==> src/rtl/mips_pipe_pkg.sv <==
`default_nettype none
// ============================================================================
// Module      : mips_pipe_pkg
// Description : Shared field widths, control-bit indices and register
//               constants for the 5-stage MIPS pipeline registers.
// Revision    : 1.0 - initial release
// ============================================================================
package mips_pipe_pkg;

    // Control bundle widths carried through the pipeline
    localparam int WB_W  = 2;
    localparam int M_W   = 3;
    localparam int EX_W  = 4;
    localparam int REG_W = 5;

    // WB control bits
    localparam int WB_REGWRITE = 1;
    localparam int WB_MEMTOREG = 0;

    // MEM control bits
    localparam int M_BRANCH   = 2;
    localparam int M_MEMREAD  = 1;
    localparam int M_MEMWRITE = 0;

    // EX control bits (ALUOp occupies [2:1])
    localparam int EX_REGDST = 3;
    localparam int EX_ALUSRC = 0;

    // Hard-wired zero register
    localparam logic [REG_W-1:0] REG_ZERO = 5'd0;

endpackage : mips_pipe_pkg
`default_nettype wire

==> src/rtl/id_ex_stage_reg_load_use_detect.sv <==
`default_nettype none
// ============================================================================
// Module      : load_use_detect
// Description : Combinational load-use hazard detector. Flags a stall when
//               the instruction in EX is a load whose destination (rt) is a
//               source of the instruction in ID. Loads to $0 never stall.
// Ports       : ex_memread - MemRead of the instruction in EX
//               ex_rt      - load destination register in EX
//               id_rs      - ID source register rs
//               id_rt      - ID source register rt
//               stall      - hazard present, insert one bubble
// Revision    : 1.0 - initial release
// ============================================================================
module load_use_detect
    import mips_pipe_pkg::*;
(
    input  logic             ex_memread,
    input  logic [REG_W-1:0] ex_rt,
    input  logic [REG_W-1:0] id_rs,
    input  logic [REG_W-1:0] id_rt,
    output logic             stall
);

    logic w_rt_nonzero;
    logic w_src_match;

    assign w_rt_nonzero = (ex_rt != REG_ZERO);
    assign w_src_match  = (ex_rt == id_rs) || (ex_rt == id_rt);
    assign stall        = ex_memread && w_rt_nonzero && w_src_match;

endmodule : load_use_detect
`default_nettype wire

==> src/rtl/id_ex_stage_reg.sv <==
`default_nettype none
// ============================================================================
// Module      : id_ex_stage_reg
// Description : ID/EX pipeline register with load-use hazard detection,
//               bubble insertion on stall or branch flush, PC/IF-ID write
//               enables and a saturating stall-cycle counter.
// Ports       : clk, rst_n                 - clock, async active-low reset
//               id_wb/id_m/id_ex           - decoded control from ID
//               id_pc_plus4, id_rdata1/2,
//               id_imm, id_rs/rt/rd        - operands and specifiers from ID
//               flush                      - branch taken, kill ID instruction
//               ex_*                       - registered copies presented to EX
//               pc_write, if_id_write      - front-end enables (low on stall)
//               stall_cnt                  - saturating load-use stall count
// Revision    : 1.0 - initial release
// ============================================================================
module id_ex_stage_reg
    import mips_pipe_pkg::*;
#(
    parameter int DATA_W = 32,
    parameter int CNT_W  = 16
) (
    input  logic              clk,
    input  logic              rst_n,
    input  logic [WB_W-1:0]   id_wb,
    input  logic [M_W-1:0]    id_m,
    input  logic [EX_W-1:0]   id_ex,
    input  logic [DATA_W-1:0] id_pc_plus4,
    input  logic [DATA_W-1:0] id_rdata1,
    input  logic [DATA_W-1:0] id_rdata2,
    input  logic [DATA_W-1:0] id_imm,
    input  logic [REG_W-1:0]  id_rs,
    input  logic [REG_W-1:0]  id_rt,
    input  logic [REG_W-1:0]  id_rd,
    input  logic              flush,
    output logic [WB_W-1:0]   ex_wb,
    output logic [M_W-1:0]    ex_m,
    output logic [EX_W-1:0]   ex_ctl,
    output logic [DATA_W-1:0] ex_pc_plus4,
    output logic [DATA_W-1:0] ex_rdata1,
    output logic [DATA_W-1:0] ex_rdata2,
    output logic [DATA_W-1:0] ex_imm,
    output logic [REG_W-1:0]  ex_rs,
    output logic [REG_W-1:0]  ex_rt,
    output logic [REG_W-1:0]  ex_rd,
    output logic              pc_write,
    output logic              if_id_write,
    output logic [CNT_W-1:0]  stall_cnt
);

    localparam logic [CNT_W-1:0] c_cnt_max = {CNT_W{1'b1}};
    localparam logic [CNT_W-1:0] c_cnt_one = {{(CNT_W-1){1'b0}}, 1'b1};

    logic [WB_W-1:0]   r_ex_wb;
    logic [M_W-1:0]    r_ex_m;
    logic [EX_W-1:0]   r_ex_ctl;
    logic [DATA_W-1:0] r_ex_pc_plus4;
    logic [DATA_W-1:0] r_ex_rdata1;
    logic [DATA_W-1:0] r_ex_rdata2;
    logic [DATA_W-1:0] r_ex_imm;
    logic [REG_W-1:0]  r_ex_rs;
    logic [REG_W-1:0]  r_ex_rt;
    logic [REG_W-1:0]  r_ex_rd;
    logic [CNT_W-1:0]  r_stall_cnt;

    logic w_stall;
    logic w_bubble;
    logic w_front_en;

    // Hazard check compares the load now in EX against the operands in ID
    load_use_detect u_load_use_detect (
        .ex_memread (r_ex_m[M_MEMREAD]),
        .ex_rt      (r_ex_rt),
        .id_rs      (id_rs),
        .id_rt      (id_rt),
        .stall      (w_stall)
    );

    // Flush overrides the stall so the branch redirect is not blocked
    assign w_front_en = !w_stall || flush;
    assign w_bubble   = w_stall || flush;

    // Control is zeroed on a bubble so it can never write or touch memory;
    // data and specifiers still load to stay deterministic.
    always_ff @(posedge clk or negedge rst_n) begin
        if (!rst_n) begin
            r_ex_wb       <= '0;
            r_ex_m        <= '0;
            r_ex_ctl      <= '0;
            r_ex_pc_plus4 <= '0;
            r_ex_rdata1   <= '0;
            r_ex_rdata2   <= '0;
            r_ex_imm      <= '0;
            r_ex_rs       <= '0;
            r_ex_rt       <= '0;
            r_ex_rd       <= '0;
        end else begin
            if (w_bubble) begin
                r_ex_wb  <= '0;
                r_ex_m   <= '0;
                r_ex_ctl <= '0;
            end else begin
                r_ex_wb  <= id_wb;
                r_ex_m   <= id_m;
                r_ex_ctl <= id_ex;
            end
            r_ex_pc_plus4 <= id_pc_plus4;
            r_ex_rdata1   <= id_rdata1;
            r_ex_rdata2   <= id_rdata2;
            r_ex_imm      <= id_imm;
            r_ex_rs       <= id_rs;
            r_ex_rt       <= id_rt;
            r_ex_rd       <= id_rd;
        end
    end

    // Counts only stalls that actually hold the front end; saturates
    always_ff @(posedge clk or negedge rst_n) begin
        if (!rst_n) begin
            r_stall_cnt <= '0;
        end else if (w_stall && !flush && (r_stall_cnt != c_cnt_max)) begin
            r_stall_cnt <= r_stall_cnt + c_cnt_one;
        end
    end

    assign ex_wb       = r_ex_wb;
    assign ex_m        = r_ex_m;
    assign ex_ctl      = r_ex_ctl;
    assign ex_pc_plus4 = r_ex_pc_plus4;
    assign ex_rdata1   = r_ex_rdata1;
    assign ex_rdata2   = r_ex_rdata2;
    assign ex_imm      = r_ex_imm;
    assign ex_rs       = r_ex_rs;
    assign ex_rt       = r_ex_rt;
    assign ex_rd       = r_ex_rd;
    assign pc_write    = w_front_en;
    assign if_id_write = w_front_en;
    assign stall_cnt   = r_stall_cnt;

endmodule : id_ex_stage_reg
`default_nettype wire

==> config.mk <==
export PLATFORM = ihp-sg13g2
export DESIGN_NAME = id_ex_stage_reg
export DESIGN_NICKNAME = d
export VERILOG_FILES = /design/src/rtl/mips_pipe_pkg.sv /design/src/rtl/id_ex_stage_reg_load_use_detect.sv /design/src/rtl/id_ex_stage_reg.sv
export SDC_FILE = /design/constraint.sdc
export NUM_CORES = 1
export LEC_CHECK = 0
export BUFFER_PORTS_ARGS = -buffer_cell sg13g2_buf_1
export CAP_MARGIN = 25
export CORE_MARGIN = 22
export CORE_UTILIZATION = 35
export DETAILED_ROUTE_END_ITERATION = 7
export PLACE_DENSITY = 0.65
export SYNTH_ARGS = -nofsm -noshare
export SYNTH_HDL_FRONTEND = slang
export SYNTH_SLANG_ARGS = --single-unit
==> constraint.sdc <==
create_clock -name clk -period 2 [get_ports clk]
set_clock_uncertainty 0.1 [all_clocks]
set_input_delay 0.4 -clock clk [delete_from_list [all_inputs] [get_ports clk]]
set_output_delay 0.4 -clock clk [all_outputs]
set_load 0.03 [all_outputs]
Word level (Yosys, flattened, before mapping)
Cells that the tools add are included.
Operators by class
  $add $sub $neg: 1
  equality and inequality tests: 3
  reduce and logical (&&, ||, !) cells: 10
  muxes and demuxes: 3
Operators with widths (count)
  16-bit by 1-bit adder with 16-bit output, second input constant: 1
  16-bit != test, second input constant: 1
  5-bit equality test: 2
  5-bit nonzero test: 1
  1-bit logical AND: 4
  4-bit two-way mux: 1
  1-bit logical OR: 3
  3-bit two-way mux: 1
  1-bit logical NOT: 2
  2-bit two-way mux: 1
Storage, ports and cells
  output and inout bits: 170
  input bits: 155
  word-level logic and storage cells: 28
  flip-flop bits (word level): 168

Longest topological paths before layout
  depth after elaboration: 5
  gate-level depth with buffers: 8
  depth with buffers taken out: 5

By module
From an unflattened synthesis, not the netlist that was laid out.
Unflattened totals
  cells, all modules: 260
  area, all modules: 9184.5 µm²
By module, submodules not included
  id_ex_stage_reg: cells an instance 243, times used 1, area an instance 8955.9 µm², seq. area each 8230.1 µm²
  load_use_detect: cells an instance 17, times used 1, area an instance 228.6 µm², seq. area each 0.0 µm²

Worst setup path before layout
OpenSTA, ideal clock, no wires.
  kind: input to output
  from: in id_rs[4]
  to: out pc_write
  cell stages on the path: 8
  buffers on the path: 3
  data required time: 1.500 ns
  setup slack: 0.194 ns
  arrival: 1.306 ns
  path through: xor2_1 nor3_1 a22oi_1 buf_4 buf_8 nor2_1 nand2_1 buf_1
On the way
  word-level cells in the longest chain between the ends: 5
RTL lines
  from (decl): line id_ex_stage_reg.sv:32  | input logic [REG_W-1:0] id_rs,
  5-bit equality test: line id_ex_stage_reg_load_use_detect.sv:28  | assign w_src_match = (ex_rt == id_rs) || (ex_rt == id_rt);
  1-bit logical OR: line id_ex_stage_reg_load_use_detect.sv:28
  1-bit logical AND: line id_ex_stage_reg_load_use_detect.sv:29  | assign stall = ex_memread && w_rt_nonzero && w_src_match;
  1-bit logical NOT: line id_ex_stage_reg.sv:80  | assign w_front_en = !w_stall || flush;
  1-bit logical OR: line id_ex_stage_reg.sv:80
  to (decl): line id_ex_stage_reg.sv:46  | output logic pc_write,
No other way between the ends.

Worst setup path in the final report
  from: reg r_ex_rt[0], in the netlist ex_rt[0]
  to: out if_id_write
On the way
  word-level cells in the longest chain between the ends: 5
  elaborated cells between the ends (all ways): 8
  classes of those cells: 2 x eq/ne; 6 x reduce/logical
RTL lines
  from (decl): line id_ex_stage_reg.sv:62  | logic [REG_W-1:0] r_ex_rt;
  from (signal assigned): line id_ex_stage_reg.sv:112  | r_ex_rt <= id_rt;
  5-bit equality test or 5-bit nonzero test (tied branches): line id_ex_stage_reg_load_use_detect.sv:28, id_ex_stage_reg_load_use_detect.sv:27
  1-bit logical OR or 1-bit logical AND (tied branches): line id_ex_stage_reg_load_use_detect.sv:28, id_ex_stage_reg_load_use_detect.sv:29
  1-bit logical AND (*): line id_ex_stage_reg_load_use_detect.sv:29
  1-bit logical NOT (*): line id_ex_stage_reg.sv:80
  1-bit logical OR (*): line id_ex_stage_reg.sv:80
  to (decl): line id_ex_stage_reg.sv:47  | output logic if_id_write,
Mark *: on every way between the ends. The rest lies on a longest branch, timed or not.

==> results <==
- Row generation in the floorplan step produced 43 rows.
- The total number of yosys warnings is 1.
- Dividing the detail-routed via count by the number of cells gives 5.126.
- Clock tree synthesis selected as its root buffer the cell sg13g2_buf_8.
- sg13g2_dfrbpq_1 is the most common cell in the netlist.
- The number of detailed-route iterations in the first pass is 4.
- Of all nets on the critical path, the largest fanout is 5.
- The startpoint identified for the worst register-to-register timing path is ex_rt[3].
- The final setup TNS is 0 ps.
- For this design the static power due to leakage is 851.8 nW.
- The run finished, with violations left.
- The beginning of the worst hold path is id_imm[29].
- The wire length per cell after detailed routing is 36.60 microns.
- Compared with the post-synthesis result, the final layout area differs by 64.96%.
- After synthesis, the largest area contributor takes up 87.57% of total cell area.
- The launching element type of the critical path is a flop.
- The final HPWL from detailed placement is 21.02 mm.
- The worst-skew pair later-pin latency is 360 ps.
- Summed over all nets, wire length on Metal3 after detailed routing comes to 11.34 mm.
- The routability-driven placement congestion ratio is 0.5942.
- 325 I/O pins were placed.
- The first global-routing pass estimated 38.56 mm of wire.
- By area the synthesized netlist is led by sg13g2_dfrbpq_1 88%, sg13g2_xor2_1 3.2%, sg13g2_nor4_2 1.9%.
- The sum of routed wire length over all layers is 29.61 mm.
- The worst path uses 93.94% of the clock period.
- The critical path endpoint category is a primary output.
- Setup repair after global routing left no endpoint under its margin.
- The uppermost signal routing layer after detailed routing is Metal4.
- The full die area is 43210 sq um.
- Overall power consumption after layout is estimated at 8.803 mW.
- The via count of the first global-routing pass was 4188.
- The total number of vias is 4147.
- The largest area contributor in the netlist is sg13g2_dfrbpq_1.
- The number of max-fanout violations in the final report is 1.
- In this run the tightest slew margin relative to its limit is 90.08%.
- The number of buffers added by the clock tree synthesis step is 49.
- Across all hold checks on the routed design, the worst slack comes to 16.45 ps.
- Counting the fill cells in the layout gives 1235.
- At the worst endpoint, the required time is 1500 ps.
- Cells with a size suffix above 1 make up 8.158% of the layout.
- In this run the remaining antenna-violating nets after routing total 0.
- For the finished layout, the period the worst path requires is 1879 ps.
- The most critical setup path has its startpoint at ex_rt[0].
- Input and output buffers added on the ports amount to 324.
- Counting every sink on the clock net gives 168.
- The H-tree was split into 5 levels.
- The height of the die is 207.9 microns.
- The power per cell area is 567.8 nW/um^2.
- Max-cap violations in this run came to 0.
- The netlist area before placement is 9399 sq um.
- Counting every net in the synthesized netlist gives 427.
- The final reports fail on max-fanout violations.
- The cts-stage hold buffer count is 68.
- The initial standard-cell utilization of the core is 35.33%.
- At the pin with the least slew margin, the transition time is 248.8 ps.
- The number of cells produced by synthesis is 272.
- Setup violations remaining at the end of the flow were counted as 0.
- The number of antenna violations at the first check in global routing is 0.
- Detailed routing placed a total of 549 microns of wire on Metal4.
- Entering global routing, the biggest net connects 17 pins.
- The path class of the lowest-slack min-delay path is input pin to flop.
- For this block, wires on Metal2 add up to 17.73 mm.
- The maximum clock frequency is 532.3 MHz.
- The number of distinct library cells after synthesis is 23.
- The clock transition at the registers of the reported paths is 30 ps.
- The number of nets in the final layout is 958.
- The critical path is of the flop to primary output type.
- The detailed-route DRC error count is 0.
- VDD sags by at most 0.004524 V.
- The number of tap instances is 0.
- The die is 207.9 microns wide.
- By count the netlist is led by 168 x sg13g2_dfrbpq_1, 21 x sg13g2_xor2_1, 14 x sg13g2_inv_1, 14 x sg13g2_nor2_1.
- The sequential cell area fraction in the yosys report is 87.57%.
- After global routing the overflow that remains totals 0.
- Averaged over all synthesized cells, the footprint is 34.55 sq um.
- The number of inserted diodes is 0.
- The number of max-slew violations in the final report is 0.
- The final hold violation count came to 0.
- The total area inside the core boundary comes to 26600 sq um.
- Post-CTS repair changed the size of 0 cells.
- The number of post-CTS setup repair buffers is 0.
- For this block, the initial DRC count from the detailed router was 183.
- Among all flip-flop cells after synthesis, the most frequent one is sg13g2_dfrbpq_1.
- Counting along the longest clock path gives a buffer depth of 3.
- STA puts the critical path data arrival time at 1380 ps.
- The synthesized design contains 168 register bits.
- For this run, the total global-route usage over all layers was measured as 8.413%.
- TritonCTS built the clock tree.
[state kept, by name (all words and copies together) (netlist names), 4 cells and up]
register     count
ex_rt            5
ex_pc_plus4     32
ex_rd            5
ex_rs            5
ex_imm          32
stall_cnt       16
ex_ctl           4
ex_rdata2       32
ex_rdata1       32
[final timing paths]
path	end	slack, ps	cells past startpoint
setup reg to reg	stall_cnt[2]	510	7
max in group asynchronous	ex_rdata2[23]	980	4
hold / removal	ex_imm[29]	20	1
setup / recovery	if_id_write	120	5
min in group asynchronous	ex_pc_plus4[9]	270	1
hold reg to reg	stall_cnt[2]	180	1
[metal layers]
metal,global-route usage (%),up-vias
Metal4,0,0
Metal2,23.57,1959
Metal5,0,-
Metal1,-,2107
Metal3,11.49,81
[worst max-delay path, stage by stage (launching register included)]
cell	delay, ps
sg13g2_dfrbpq_1	220
sg13g2_or4_1	230
sg13g2_o21ai_1	230
sg13g2_nor2_1	100
sg13g2_nand2_1	80
sg13g2_buf_1	160
[final cells by class]
type                    instances  area, sq um  share of cell area (%)
inverters                      14        76.20                  0.4915
clock inverters                 8        43.55                  0.2809
repair buffers                487         4641                   29.94
clock buffers                  49         1504                   9.702
multi-input cells              83         1009                   6.507
flip-flops and latches        168         8230                   53.08
[per-stage QoR]
step	instance area [sq um]	utilization [%]	std cells	setup slack, ps
6_report	15500	58.28	809	121.2
5_1_grt	15500	58.28	809	24.33
3_5_place_dp	12010	45.15	633	272.3
4_1_cts	14670	55.15	758	90.21
2_1_floorplan	9399	-	272	193.9
3_3_place_gp	12010	45.15	633	298.5
[power breakdown]
part | switching (mW) | internal, mW | total, mW
registers | 0.0496 | 4.63 | 4.68
clock network | 1.11 | 2.38 | 3.50
logic | 0.364 | 0.262 | 0.625
total | 1.53 | 7.28 | 8.80
[cell families after synthesis]
family | synth area share [%]
AO/OA/AOI/OAI | 0.6753
multiplexers | 0.3861
flip-flops | 87.57
AND/OR/NAND/NOR | 6.120
XOR/XNOR | 3.552
buffers and inverters | 1.699
[placed cells by master, fill, tap and decap left out, drive strengths merged]
cell type    instances
nand3                3
dlygate4sd3        119
nand2                8
or3                  1
xnor2                2
inv                 22
a21o                 2
nor3                 5
nor2                14
nor4                15
buf                417
a22oi                1
or4                  1
mux2                 2
nand2b               1
nand4                4
o21ai                3
dfrbpq             168
xor2                21
No activity file was read; power rests on OpenSTA's default activity.
